===== src/rtl/run_ctrl_pkg.sv =====
// Shared types and constants for the run controller / register watcher.
//   run_state_e : controller FSM states
//   CAUSE_*     : encodings reported on done_cause
package run_ctrl_pkg;

    typedef enum logic [1:0] {
        StIdle,
        StReset,
        StRun,
        StDone
    } run_state_e;

    localparam logic [1:0] CAUSE_NONE   = 2'b00;
    localparam logic [1:0] CAUSE_BUDGET = 2'b01;
    localparam logic [1:0] CAUSE_MATCH  = 2'b10;

endpackage


===== src/rtl/run_ctrl_logq.sv =====
// Change-log queue for the watched channels.
// Each channel has one pending slot (flag + data). The lowest-index pending
// channel is moved into a single output register whenever that register is
// empty or being accepted, giving one entry per cycle under sustained load.
// Ports:
//   clk, rst          clock, async active-high reset
//   chg               per-channel change event this cycle
//   chg_data          new channel values, channel i at [i*DATA_W +: DATA_W]
//   ovf_clr           clears the sticky overflow flags
//   log_ready         consumer accepts the current entry
//   log_valid/ch/data output entry
//   overflow          sticky per-channel "pending change was overwritten"
module run_ctrl_logq #(
    parameter int unsigned NUM_CH = 4,
    parameter int unsigned DATA_W = 32,
    parameter int unsigned CH_W   = 3
) (
    input  logic                     clk,
    input  logic                     rst,
    input  logic [NUM_CH-1:0]        chg,
    input  logic [NUM_CH*DATA_W-1:0] chg_data,
    input  logic                     ovf_clr,
    input  logic                     log_ready,
    output logic                     log_valid,
    output logic [CH_W-1:0]          log_ch,
    output logic [DATA_W-1:0]        log_data,
    output logic [NUM_CH-1:0]        overflow
);

    logic [NUM_CH-1:0]        pend_q, pend_d;
    logic [NUM_CH*DATA_W-1:0] pdata_q, pdata_d;
    logic [NUM_CH-1:0]        ovf_q, ovf_d;
    logic                     valid_q;
    logic [CH_W-1:0]          ch_q;
    logic [DATA_W-1:0]        data_q;

    logic                     take;
    logic [CH_W-1:0]          pick;
    logic [DATA_W-1:0]        pick_data;

    always_comb begin
        pick      = '0;
        pick_data = '0;
        // Descending scan so the lowest pending index wins.
        for (int i = NUM_CH - 1; i >= 0; i--) begin
            if (pend_q[i]) begin
                pick      = CH_W'(i);
                pick_data = pdata_q[i*DATA_W +: DATA_W];
            end
        end
        take = (|pend_q) && (!valid_q || log_ready);

        pend_d  = pend_q;
        pdata_d = pdata_q;
        ovf_d   = ovf_clr ? '0 : ovf_q;
        for (int i = 0; i < NUM_CH; i++) begin
            if (chg[i]) begin
                // A new change refills the slot even if the old value leaves now.
                pend_d[i]                     = 1'b1;
                pdata_d[i*DATA_W +: DATA_W]   = chg_data[i*DATA_W +: DATA_W];
                if (pend_q[i] && !(take && pick == CH_W'(i))) begin
                    ovf_d[i] = 1'b1;
                end
            end else if (take && pick == CH_W'(i)) begin
                pend_d[i] = 1'b0;
            end
        end
    end

    always_ff @(posedge clk or posedge rst) begin
        if (rst) begin
            pend_q  <= '0;
            pdata_q <= '0;
            ovf_q   <= '0;
            valid_q <= 1'b0;
            ch_q    <= '0;
            data_q  <= '0;
        end else begin
            pend_q  <= pend_d;
            pdata_q <= pdata_d;
            ovf_q   <= ovf_d;
            if (take) begin
                valid_q <= 1'b1;
                ch_q    <= pick;
                data_q  <= pick_data;
            end else if (log_ready) begin
                valid_q <= 1'b0;
            end
        end
    end

    assign log_valid = valid_q;
    assign log_ch    = ch_q;
    assign log_data  = data_q;
    assign overflow  = ovf_q;

endmodule


===== src/rtl/run_ctrl_monitor.sv =====
// Run controller and multi-channel register watcher.
// Sequences the DUT reset, gates DUT execution via run_en, stops on a cycle
// budget or a per-channel value match, and logs every change of the watched
// words through a valid/ready stream.
// Ports:
//   clk, rst                 clock, async active-high reset
//   start                    run request (honoured in IDLE/DONE)
//   watch_data, match_value  NUM_CH packed words; match_en per channel
//   dut_rst, run_en          DUT reset and clock enable
//   running, done            status; done_cause/match_ch/cycle_count results
//   log_valid/ready/ch/data  change log stream; overflow sticky per channel
module run_ctrl_monitor
    import run_ctrl_pkg::*;
#(
    parameter int unsigned NUM_CH     = 4,
    parameter int unsigned DATA_W     = 32,
    parameter int unsigned RST_CYCLES = 4,
    parameter int unsigned MAX_CYCLES = 1000,
    parameter int unsigned CNT_W      = 16,
    parameter int unsigned CH_W       = 3
) (
    input  logic                     clk,
    input  logic                     rst,
    input  logic                     start,
    input  logic [NUM_CH*DATA_W-1:0] watch_data,
    input  logic [NUM_CH*DATA_W-1:0] match_value,
    input  logic [NUM_CH-1:0]        match_en,
    output logic                     dut_rst,
    output logic                     run_en,
    output logic                     running,
    output logic                     done,
    output logic [1:0]               done_cause,
    output logic [CH_W-1:0]          match_ch,
    output logic [CNT_W-1:0]         cycle_count,
    output logic                     log_valid,
    input  logic                     log_ready,
    output logic [CH_W-1:0]          log_ch,
    output logic [DATA_W-1:0]        log_data,
    output logic [NUM_CH-1:0]        overflow
);

    localparam int unsigned RstW = (RST_CYCLES > 1) ? $clog2(RST_CYCLES) : 1;
    localparam logic [RstW-1:0]  RstLoad = RstW'(RST_CYCLES - 1);
    localparam logic [CNT_W-1:0] CntLast = CNT_W'(MAX_CYCLES - 1);

    run_state_e               state_q, state_d;
    logic [RstW-1:0]          rst_cnt_q, rst_cnt_d;
    logic [CNT_W-1:0]         cnt_q, cnt_d;
    logic [1:0]               cause_q, cause_d;
    logic [CH_W-1:0]          mch_q, mch_d;
    logic                     base_q, base_d;
    logic [NUM_CH*DATA_W-1:0] prev_q;

    logic [NUM_CH-1:0]        hit;
    logic [CH_W-1:0]          hit_ch;
    logic [NUM_CH-1:0]        chg;
    logic                     ovf_clr;

    always_comb begin
        hit_ch = '0;
        for (int i = 0; i < NUM_CH; i++) begin
            hit[i] = match_en[i] &&
                     (watch_data[i*DATA_W +: DATA_W] == match_value[i*DATA_W +: DATA_W]);
            // No change is reported until a baseline has been sampled.
            chg[i] = (state_q == StRun) && base_q &&
                     (watch_data[i*DATA_W +: DATA_W] != prev_q[i*DATA_W +: DATA_W]);
        end
        for (int i = NUM_CH - 1; i >= 0; i--) begin
            if (hit[i]) hit_ch = CH_W'(i);
        end
    end

    always_comb begin
        state_d   = state_q;
        rst_cnt_d = rst_cnt_q;
        cnt_d     = cnt_q;
        cause_d   = cause_q;
        mch_d     = mch_q;
        base_d    = base_q;
        ovf_clr   = 1'b0;
        dut_rst   = 1'b0;
        run_en    = 1'b0;
        running   = 1'b0;
        done      = 1'b0;
        unique case (state_q)
            StIdle: begin
                dut_rst = 1'b1;
                if (start) begin
                    state_d   = StReset;
                    rst_cnt_d = RstLoad;
                end
            end
            StReset: begin
                dut_rst = 1'b1;
                if (rst_cnt_q == '0) state_d = StRun;
                else                 rst_cnt_d = rst_cnt_q - 1'b1;
            end
            StRun: begin
                run_en  = 1'b1;
                running = 1'b1;
                base_d  = 1'b1;
                if (cnt_q != '1) cnt_d = cnt_q + 1'b1;
                if (|hit) begin
                    state_d = StDone;
                    cause_d = CAUSE_MATCH;
                    mch_d   = hit_ch;
                end else if (cnt_q == CntLast) begin
                    state_d = StDone;
                    cause_d = CAUSE_BUDGET;
                end
            end
            StDone: begin
                done = 1'b1;
                if (start) begin
                    // Restart keeps undelivered log entries.
                    state_d   = StReset;
                    rst_cnt_d = RstLoad;
                    cnt_d     = '0;
                    cause_d   = CAUSE_NONE;
                    mch_d     = '0;
                    base_d    = 1'b0;
                    ovf_clr   = 1'b1;
                end
            end
            default: state_d = StIdle;
        endcase
    end

    always_ff @(posedge clk or posedge rst) begin
        if (rst) begin
            state_q   <= StIdle;
            rst_cnt_q <= '0;
            cnt_q     <= '0;
            cause_q   <= CAUSE_NONE;
            mch_q     <= '0;
            base_q    <= 1'b0;
            prev_q    <= '0;
        end else begin
            state_q   <= state_d;
            rst_cnt_q <= rst_cnt_d;
            cnt_q     <= cnt_d;
            cause_q   <= cause_d;
            mch_q     <= mch_d;
            base_q    <= base_d;
            if (state_q == StRun) prev_q <= watch_data;
        end
    end

    assign done_cause  = cause_q;
    assign match_ch    = mch_q;
    assign cycle_count = cnt_q;

    run_ctrl_logq #(
        .NUM_CH (NUM_CH),
        .DATA_W (DATA_W),
        .CH_W   (CH_W)
    ) u_logq (
        .clk       (clk),
        .rst       (rst),
        .chg       (chg),
        .chg_data  (watch_data),
        .ovf_clr   (ovf_clr),
        .log_ready (log_ready),
        .log_valid (log_valid),
        .log_ch    (log_ch),
        .log_data  (log_data),
        .overflow  (overflow)
    );

endmodule


===== config.mk =====
export PLATFORM = asap7
export DESIGN_NAME = run_ctrl_monitor
export DESIGN_NICKNAME = d
export VERILOG_FILES = /design/src/rtl/run_ctrl_pkg.sv /design/src/rtl/run_ctrl_logq.sv /design/src/rtl/run_ctrl_monitor.sv
export SDC_FILE = /design/constraint.sdc
export NUM_CORES = 1
export LEC_CHECK = 0
export BUFFER_PORTS_ARGS = -buffer_cell BUFx2_ASAP7_75t_R
export CAP_MARGIN = 20
export CORE_MARGIN = 1.2
export CORE_UTILIZATION = 40
export CORNER = BC
export CTS_BUF_LIST = BUFx2_ASAP7_75t_R BUFx4_ASAP7_75t_R BUFx8_ASAP7_75t_R
export CTS_CLUSTER_DIAMETER = 40
export DETAILED_ROUTE_END_ITERATION = 16
export HOLD_SLACK_MARGIN = 12.0
export PLACE_DENSITY_LB_ADDON = 0.25
export SYNTH_ARGS = -nofsm -noshare
export SYNTH_HDL_FRONTEND = slang
export SYNTH_SLANG_ARGS = --single-unit

===== constraint.sdc =====
# times in ps, capacitances in fF
create_clock -name clk -period 1840 [get_ports clk]
set_input_delay 276 -clock clk [delete_from_list [all_inputs] [get_ports clk]]
set_output_delay 276 -clock clk [all_outputs]
set_load 0.5 [all_outputs]

==> impl_metrics.env, run 1 <==
export IMPL_rows=94
export IMPL_p_per_area_nw_per_um2=1840
export IMPL_critical_path_arrival_ps=324
export IMPL_syn_inst=1660
export IMPL_power_leakage_uw=0.165
export IMPL_synth_seq_cells=324
export IMPL_dp_slack_ps=1240
export IMPL_finalCoreUtilization=0.483
export IMPL_area_growth_pct=19.1
export IMPL_firstDrtPassIters=4
export IMPL_worstSetupEndpointType="output port"
export IMPL_fmax_mhz=1670
export IMPL_route_vias_total=19000
export IMPL_clk_latency_ps=66
export IMPL_drt_antenna_violating_nets=0
export IMPL_diodes=0
export IMPL_die_w_um=28.1
export IMPL_wirelength_um=7030
export IMPL_synthAdderAreaFrac=0
export IMPL_clk_pin_slew_worst_paths_ps=12
export IMPL_grt_first_pass_wirelength_um=10300
export IMPL_drive_above_1_share=0.438
export IMPL_clock_sinks=324
export IMPL_finalSetupViolCount=0
export IMPL_dominantRegCellSynth="DFFASRHQNx1"
export IMPL_outcome="finished clean"
export IMPL_root_buffer="BUFx8"
export IMPL_fin_crit_ps=600
export IMPL_synth_cell_type_count=47
export IMPL_synth_comb_area_leader="compound AO/OA/AOI/OAI gates"
export IMPL_cp_required_ps=1564
export IMPL_grt_pass1_vias=17100
export IMPL_hpwl_um=5310
export IMPL_drv_cap=0
export IMPL_synth_compound_area_frac=0.225
export IMPL_avgRoutedWirePerCell_um=2.77
export IMPL_grt_max_degree=118
export IMPL_core_area_sq_um=650
export IMPL_r2r_start="state_q[1]$_DFFE_PP0P_"
export IMPL_globalplace_congestion=0.590
export IMPL_h_tree_depth=2
export IMPL_cts_path_max_buffers=3
export IMPL_min_from="done_cause[0]$_DFFE_PP0P_"
export IMPL_synthSimpleGateAreaFrac=0.143
export IMPL_drc=0
export IMPL_ctsHoldBuffers=0
export IMPL_avgSynthCellArea_sq_um=0.159
export IMPL_port_buffers=326
export IMPL_globalRouteOverflowTotal=0
export IMPL_synth_xor_area_share=0.119
export IMPL_max_slew_margin_rel=0.109
export IMPL_tritoncts="done"
export IMPL_hold_path_class="flip-flop to flip-flop"
export IMPL_placedCellCount=2466
export IMPL_postCtsSetupBuffers=0
export IMPL_ys_warn_count=1
export IMPL_initial_core_util=0.406
export IMPL_syn_area_sq_um=264
export IMPL_layoutNonFillerInstCount=2540
export IMPL_grt_usage=0.104
export IMPL_ir_drop_v=0.000756
export IMPL_clock_skew_ps=4.90
export IMPL_finalWorstSetupSlack_ps=1240
export IMPL_worst_slew_pin_slew_ps=285
export IMPL_numCtsBuffers=40
export IMPL_fin_nets=2537
export IMPL_die_h_um=28.1
export IMPL_crit_type="flip-flop to output port"
export IMPL_fill_cells=3292
export IMPL_avgViaCountPerCell=7.49
export IMPL_die_area_sq_um=788
export IMPL_post_cts_resized=0
export IMPL_ys_seq_area_frac=0.466
export IMPL_drt_iter0_drc=473
export IMPL_finalMaxSlewViolations=0
export IMPL_ios=329
export IMPL_path_max_fanout=44
export IMPL_async_flop_share=1.00
export IMPL_finalCritPeriodShare=0.326
export IMPL_rsz0062_at_grt="no"
export IMPL_crit_start="state_q[1]$_DFFE_PP0P_"
export IMPL_start_kind="flip-flop"
export IMPL_finalHoldViolCount=0
export IMPL_fin_setup_tns_ps=0
## cell usage in the layout, fill, tap and decap left out, drive strengths merged, types with 13 or more instances in the layout
cell type  count
BUF          404
DFFASRHQN    324
OA21         266
AND4          23
OA211         36
OR3           15
OR4           30
OR5           20
AOI21         35
XNOR2        168
AOI22         21
INV          135
NAND2        274
OA22          70
TIEHI        324
AO21          33
AO22          13
OAI22         16
XOR2          27
## worst max-delay path, stage by stage, from the launching register on
cell and delay, ps:
DFFASRHQNx1 66, INVx1 42, NAND2x2 74, INVx2 43
BUFx2 26
## cell type report
| class | count | area (sq um) | share of cell area |
|---|---|---|---|
| Tap cell | 236 | 6.88 | 0.0219 |
| Multi-Input combinational cell | 1115 | 128 | 0.409 |
| Clock buffer | 68 | 10.4 | 0.0330 |
| Timing Repair Buffer | 336 | 25.0 | 0.0798 |
| Tie cell | 326 | 14.3 | 0.0454 |
| Sequential cell | 324 | 123 | 0.391 |
| Clock inverter | 5 | 0.379 | 0.00121 |
| Inverter | 130 | 5.73 | 0.0183 |
## routing by layer
metal | GRT usage | up-vias | routed length [um]
M2 | 0.251 | 10900 | 2660
M4 | 0.0368 | 226 | 843
M3 | 0.197 | 1322 | 3250
M5 | 0.0267 | 2 | 282
M7 | 0 | - | 0
M1 | - | 6612 | -
M6 | 0 | 0 | 0
## stage by stage
stage / hold WS [ps] / cell area (sq um) / total power [uW]
finish: 38.9 / 314 / 579
global placement: 38.7 / 303 / 341
floorplan: 36.9 / 278 / 313
detailed placement: 39.0 / 303 / 341
global route: 40.1 / 314 / 595
CTS: 39.2 / 314 / 580
## path summary, 6_finish.rpt
path	to	cells after the start	slack, ps
setup / recovery	run_en	4	1240
hold / removal	done_cause[0]$_DFFE_PP0P_	1	39
setup reg to reg	u_logq.pdata_q[63]$_DFFE_PP0P_	7	1380
hold reg to reg	done_cause[0]$_DFFE_PP0P_	1	39
max in group asynchronous	u_logq.pdata_q[0]$_DFFE_PP0P_	5	1391
min in group asynchronous	u_logq.pdata_q[53]$_DFFE_PP0P_	2	227
## registers in the layout (all words and copies together), names as in the netlist
register and flops:
state_q 2, prev_q 128, u_logq.pdata_q 128, u_logq.pend_q 4, done_cause 2, base_q 1, rst_cnt_q 2, u_logq.log_data 32
match_ch 2, u_logq.log_ch 2, u_logq.overflow 4, u_logq.log_valid 1, cycle_count 16
## where the power goes
part	switching, uW	total, uW	internal [uW]	leakage [uW]
clock	99.6	241	141	0.00898
sequential	13.3	238	224	0.0387
combinational	44.3	100	55.9	0.117
## cell families (layout without fill, tap and decap cells)
| group | after synthesis | in the layout |
|---|---|---|
| AO/OA/AOI/OAI | 515 | 515 |
| XOR/XNOR | 195 | 195 |
| buffers and inverters | 219 | 539 |
| flip-flops | 324 | 324 |
| other | 2 | 326 |
| AND/OR/NAND/NOR | 405 | 405 |
## synth_stat cells (2+ instances only)
master	number	area [sq um]
XOR2x2	27	4.33
OA22x2	70	10.2
AND4x1	19	1.94
NOR2x1	12	1.05
NOR3x1	3	0.481
OR4x2	2	0.233
AO22x1	13	1.71
DFFASRHQNx1	324	123
OR5x1	19	2.22
OR2x2	6	0.525
XNOR2x2	168	26.9
AND5x1	9	1.05
AND4x2	4	0.467
OR4x1	28	2.86
AO221x1	8	1.17
OR3x1	12	1.05
OA222x2	3	0.525
OA21x2	266	27.1
AO21x1	33	2.89
AOI21x1	35	4.08
AOI22x1	21	3.06
OAI21x1	9	1.05
NAND2x1	273	23.9
AND2x2	2	0.175
OR3x4	3	0.394
AND3x1	8	0.700
OAI22x1	16	2.33
BUFx2	85	6.20
OA211x2	36	4.20
INVx1	129	5.64
Note: power is estimated with default switching activity, not from simulation.
==> run 2: changes to the inputs <==
ABC_AREA = 1   (was default)
clock period = 627 ps   (was 1840 ps; I/O delays follow)
==> run 2 against run 1 <==
Sequential cell count is the same; clock power grew to 2.7 times the previous value; cell count grew 30%; register-to-register slack worse by 1100 ps; area after synthesis rose by 23%; final area up 19%; setup slack worse by 980 ps; non-clock buffer count is 6 higher; via count grew 23%; wire length up 24%; worst hold slack worse by 0.83 ps; utilization fell by 1.6 points; largest cell class unchanged; largest power group is now combinational logic.
==> impl_metrics.env, run 2 <==
export IMPL_critical_path_top_delay_family="simple AND/OR/NAND/NOR gates"
export IMPL_synth_seq_cells=324
export IMPL_numCtsBuffers=41
export IMPL_die_h_um=30.8
export IMPL_drive_above_1_share=0.268
export IMPL_grt_pass1_vias=21200
export IMPL_drt_antenna_violating_nets=0
export IMPL_route_vias_total=23500
export IMPL_crit_chain="AND2x2 -> NAND2x1 -> AND2x2 -> INVx1 -> BUFx3 -> AOI22x1"
export IMPL_netlist_top_cells_area="DFFASRHQNx1 (38%), NAND2x1 (10%), NOR2x1 (9.4%), XNOR2x2 (7.3%), AO21x1 (5.6%)"
export IMPL_ir_drop_v=0.00364
export IMPL_synth_top_area_cell="DFFASRHQNx1"
export IMPL_final_cell_mix="NAND2x1 (379), NOR2x1 (345), BUFx2 (341)"
export IMPL_finalMaxSlewViolations=0
export IMPL_crit_top_cell="AND2x2"
export IMPL_avgViaCountPerCell=7.12
export IMPL_clk_latency_ps=65
export IMPL_clock_sinks=324
export IMPL_finalSetupViolCount=0
export IMPL_rr_worst_depth=6
export IMPL_synth_most_common_cell="NAND2x1"
export IMPL_synth_cell_type_count=33
export IMPL_globalplace_congestion=0.600
export IMPL_dominantRegCellSynth="DFFASRHQNx1"
export IMPL_start_kind="flip-flop"
export IMPL_placedCellCount=3224
export IMPL_globalRouteOverflowTotal=0
export IMPL_root_buffer="BUFx8"
export IMPL_synth_top_area_share=0.380
export IMPL_fin_setup_tns_ps=0
export IMPL_hold_path_class="input pin to asynchronous set/reset pin"
export IMPL_die_area_sq_um=950
export IMPL_ctsHoldBuffers=0
export IMPL_critical_path_arrival_ps=415
export IMPL_hpwl_um=6940
export IMPL_async_flop_share=1.00
export IMPL_power_leakage_uw=0.193
export IMPL_final_common_cell="NAND2x1"
export IMPL_max_slew_margin_rel=0.307
export IMPL_port_buffers=326
export IMPL_critPathMaxStageDelay_ps=77
export IMPL_syn_inst=2410
export IMPL_fin_nets=3271
export IMPL_r2r_slack_ps=260
export IMPL_avgRoutedWirePerCell_um=2.66
export IMPL_initial_core_util=0.406
export IMPL_avgSynthCellArea_sq_um=0.134
export IMPL_tritoncts="done"
export IMPL_ys_seq_area_frac=0.380
export IMPL_rsz0062_at_grt="no"
export IMPL_grt_first_pass_wirelength_um=12800
export IMPL_crit_slowest_cell="INVx1"
export IMPL_ios=329
export IMPL_wirelength_um=8750
export IMPL_h_tree_depth=2
export IMPL_clk_pin_slew_worst_paths_ps=12
export IMPL_rows=104
export IMPL_cp_required_ps=675
export IMPL_drc=0
export IMPL_finalCritPeriodShare=0.585
export IMPL_fmax_mhz=2730
export IMPL_path_max_fanout=35
export IMPL_drv_cap=0
export IMPL_grt_usage=0.108
export IMPL_ys_warn_count=1
export IMPL_grt_max_degree=113
export IMPL_r2r_end="u_logq.log_data[14]$_DFFE_PP0P_"
export IMPL_worst_slew_pin_slew_ps=222
export IMPL_synth_commonest_cells="NAND2x1 (379), NOR2x1 (346), INVx1 (339)"
export IMPL_r2r_start="u_logq.pend_q[0]$_DFFE_PP0P_"
export IMPL_path_buf_inv=2
export IMPL_worstSetupEndpointType="flip-flop"
export IMPL_firstDrtPassIters=4
export IMPL_crit_type="flip-flop to flip-flop"
export IMPL_cts_path_max_buffers=3
export IMPL_diodes=0
export IMPL_die_w_um=30.8
export IMPL_postCtsSetupBuffers=0
export IMPL_core_area_sq_um=796
export IMPL_drt_iter0_drc=466
export IMPL_post_cts_resized=0
export IMPL_outcome="finished clean"
export IMPL_syn_area_sq_um=323
export IMPL_fin_crit_ps=367
export IMPL_finalHoldViolCount=0
export IMPL_layoutNonFillerInstCount=3292
export IMPL_area_growth_pct=15.2
export IMPL_p_per_area_nw_per_um2=10500
export IMPL_clock_skew_ps=4.84
-- run 2: final cells by class --
class / instances / area (sq um)
fill: 4195 / 424
multi-input combinational: 1632 / 177
sequential: 324 / 123
timing repair buffer: 342 / 25.9
inverter: 340 / 15.0
tie: 326 / 14.3
clock buffer: 61 / 9.14
tap: 261 / 7.61
clock inverter: 6 / 0.379
-- run 2: how the worst max path moves through the flow --
stage | startpoint | endpoint | slack [ps] | cells after the start
finish | u_logq.pend_q[0]$_DFFE_PP0P_ | u_logq.log_data[14]$_DFFE_PP0P_ | 260 | 6
global placement | watch_data[67] | u_logq.pdata_q[72]$_DFFE_PP0P_ | 238 | 8
global route | u_logq.pend_q[0]$_DFFE_PP0P_ | u_logq.log_data[10]$_DFFE_PP0P_ | 249 | 6
detailed placement | watch_data[46] | u_logq.pdata_q[60]$_DFFE_PP0P_ | 250 | 9
CTS | u_logq.pend_q[0]$_DFFE_PP0P_ | u_logq.log_data[10]$_DFFE_PP0P_ | 265 | 6
floorplan | rst | base_q$_DFFE_PP0P_ | 227 | 1
-- run 2: kinds of logic after synthesis --
kind of cell / share of synthesized area
XOR/XNOR: 0.126
buffers and inverters: 0.0717
AO/OA/AOI/OAI: 0.167
other: 0.000271
flip-flops: 0.380
AND/OR/NAND/NOR: 0.255
-- run 2: power breakdown --
group	internal, uW	switching, uW	total [uW]	leakage (uW)
Clock	364	289	653	0.00788
Combinational	826	970	1800	0.147
Sequential	1220	250	1470	0.0384
-- run 2: through the flow --
step           worst slack [ps]   util  hold slack, ps  power (uW)  area, sq um
6_report                    260  0.468            38.1        3920          372
3_3_place_gp                238  0.455            38.3        3260          362
3_5_place_dp                250  0.455            38.5        3270          362
2_1_floorplan               227      -            36.9        2950          337
5_1_grt                     249  0.468            34.9        4060          372
4_1_cts                     265  0.467            38.8        3930          372
-- run 2: routing by layer --
layer / part of all wire / routed length [um] / track usage
M4: 0.095 / 827 / 0.0267
M3: 0.46 / 4060 / 0.208
M7: 0 / 0 / 0
M2: 0.40 / 3530 / 0.267
M5: 0.038 / 336 / 0.0277
M6: 0 / 0 / 0
==> run 3: changes to the inputs <==
ABC_AREA = 0   (was 1)
clock period = 290 ps   (was 627 ps; I/O delays follow)
==> run 3 against run 2 <==
First-iteration DRC count grew 17%; fmax grew 34%; via count shrank 13%; global-route usage grew 0.21 points; combinational power shrank 60%; setup slack lost 240 ps; clock power grew 120%; register-to-register slack lost 240 ps.
==> impl_metrics.env, run 3 (synthesized netlist as in run 1, its figures left out) <==
export IMPL_outcome="finished clean"
export IMPL_core_area_sq_um=650
export IMPL_cts_path_max_buffers=3
export IMPL_critical_path_top_delay_family="simple AND/OR/NAND/NOR gates"
export IMPL_start_kind="flip-flop"
export IMPL_finalCritPeriodShare=0.945
export IMPL_fin_nets=2809
export IMPL_post_cts_resized=0
export IMPL_critical_path_depth=7
export IMPL_finalSetupViolCount=0
export IMPL_clk_pin_slew_worst_paths_ps=12
export IMPL_p_per_area_nw_per_um2=11000
export IMPL_clk_latency_ps=65
export IMPL_rows=94
export IMPL_grt_first_pass_wirelength_um=11000
export IMPL_drc=0
export IMPL_final_cell_mix="BUFx2 (581), DFFASRHQNx1 (324), TIEHIx1 (324)"
export IMPL_ir_drop_v=0.00352
export IMPL_hold_depth=3
export IMPL_worst_hold_slack_ps=16.3
export IMPL_firstDrtPassIters=4
export IMPL_hpwl_um=5460
export IMPL_grt_usage=0.110
export IMPL_path_max_fanout=11
export IMPL_die_area_sq_um=788
export IMPL_path_buf_inv=0
export IMPL_crit_start="cycle_count[1]$_DFFE_PP0P_"
export IMPL_p_total_uw=3660
export IMPL_die_w_um=28.1
export IMPL_drv_cap=0
export IMPL_ios=329
export IMPL_critical_path_arrival_ps=323
export IMPL_hold_path_class="input pin to flip-flop"
export IMPL_fin_setup_tns_ps=0
export IMPL_fmax_mhz=3650
export IMPL_initial_core_util=0.406
export IMPL_cp_required_ps=339
export IMPL_drt_antenna_violating_nets=0
export IMPL_fin_crit_ps=274
export IMPL_pwr_share_comb=0.196
export IMPL_worst_slew_pin_slew_ps=236
export IMPL_clkPwrFrac=0.394
export IMPL_fill_cells=3255
export IMPL_globalplace_congestion=0.592
export IMPL_area_growth_pct=26.5
export IMPL_tritoncts="done"
export IMPL_crit_top_cell="AO21x1"
export IMPL_min_from="watch_data[98]"
export IMPL_root_buffer="BUFx8"
export IMPL_crit_type="flip-flop to flip-flop"
export IMPL_worstSetupEndpointType="flip-flop"
export IMPL_h_tree_depth=2
export IMPL_ctsHoldBuffers=244
export IMPL_crit_chain="OR5x2 -> OR4x2 -> OR3x1 -> OA21x2 -> NOR2x1 -> AO21x1 -> AO21x1"
export IMPL_avgViaCountPerCell=7.24
export IMPL_numCtsBuffers=40
export IMPL_grt_pass1_vias=18300
export IMPL_avgRoutedWirePerCell_um=2.64
export IMPL_power_leakage_uw=0.178
export IMPL_drt_iter0_drc=546
export IMPL_rsz0062_at_grt="no"
export IMPL_clock_sinks=324
export IMPL_p_int_uw=2670
export IMPL_final_common_cell="BUFx2"
export IMPL_critPathMaxStageDelay_ps=52
export IMPL_port_buffers=326
export IMPL_max_slew_margin_rel=0.261
export IMPL_clock_skew_ps=4.54
export IMPL_switching_share=0.271
export IMPL_rr_worst_depth=7
export IMPL_grt_max_degree=77
export IMPL_crit_slowest_cell="DFFASRHQNx1"
export IMPL_globalRouteOverflowTotal=0
export IMPL_wirelength_um=7410
export IMPL_diodes=0
export IMPL_r2r_start="cycle_count[1]$_DFFE_PP0P_"
export IMPL_route_vias_total=20300
export IMPL_finalHoldViolCount=0
export IMPL_die_h_um=28.1
export IMPL_seqPwrFrac=0.411
export IMPL_finalMaxSlewViolations=0
export IMPL_postCtsSetupBuffers=0
export IMPL_p_sw_uw=991
export IMPL_drive_above_1_share=0.495
## run 3: path summary, 6_finish.rpt
path                            slack [ps]                               to
worst min-delay path                    16   u_logq.pdata_q[98]$_DFFE_PP0P_
worst max register to register          16       cycle_count[3]$_DFFE_PP0P_
worst min register to register          39        done_cause[0]$_DFFE_PP0P_
min in group asynchronous               17  u_logq.log_data[20]$_DFFE_PP0P_
max in group asynchronous              135          prev_q[108]$_DFFE_PP0P_
worst max-delay path                    16       cycle_count[3]$_DFFE_PP0P_
## run 3: per-stage QoR
stage | setup slack [ps] | util | instance area (sq um) | cells
after global routing | 13.4 | 0.513 | 334 | 2802
after detailed placement | 20.9 | 0.471 | 306 | 2495
after floorplan | 20.5 | - | 278 | 1984
final | 16.0 | 0.513 | 334 | 2802
after CTS | 20.2 | 0.513 | 334 | 2802
after global placement | 20.4 | 0.471 | 306 | 2495
## run 3: area by class of cell
type                       instances  area [sq um]  area share
clock buffer                      62          9.72      0.0292
multi-input combinational       1115           128       0.385
tap                              236          6.88      0.0206
timing repair buffer             608          45.5       0.136
inverter                         130          5.77      0.0173
sequential                       324           123       0.368
tie                              326          14.3      0.0428
clock inverter                     1        0.0583    0.000175
## run 3: routing by layer
| metal | global-route usage | routed length (um) | part of all wire | vias to the layer above |
|---|---|---|---|---|
| M7 | 0 | 0 | 0 | - |
| M6 | 0 | 0 | 0 | 0 |
| M5 | 0.0277 | 287 | 0.039 | 0 |
| M4 | 0.0302 | 828 | 0.11 | 234 |
| M3 | 0.214 | 3490 | 0.47 | 1440 |
| M2 | 0.269 | 2810 | 0.38 | 11500 |
| M1 | - | - | - | 7146 |
## run 3: power by group through the flow
stage	sequential (uW)	clock, uW	combinational (uW)
floorplan	1520	0	430
global placement	1530	0	633
detailed placement	1530	0	636
CTS	1500	1450	714
global route	1510	1510	747
finish	1500	1440	716
## run 3: worst register-to-register path, stage by stage (launching register included)
cell and delay [ps]:
DFFASRHQNx1 52, OR5x2 49, OR4x2 42, OR3x1 30, OA21x2 24, NOR2x1 28, AO21x1 21, AO21x1 14
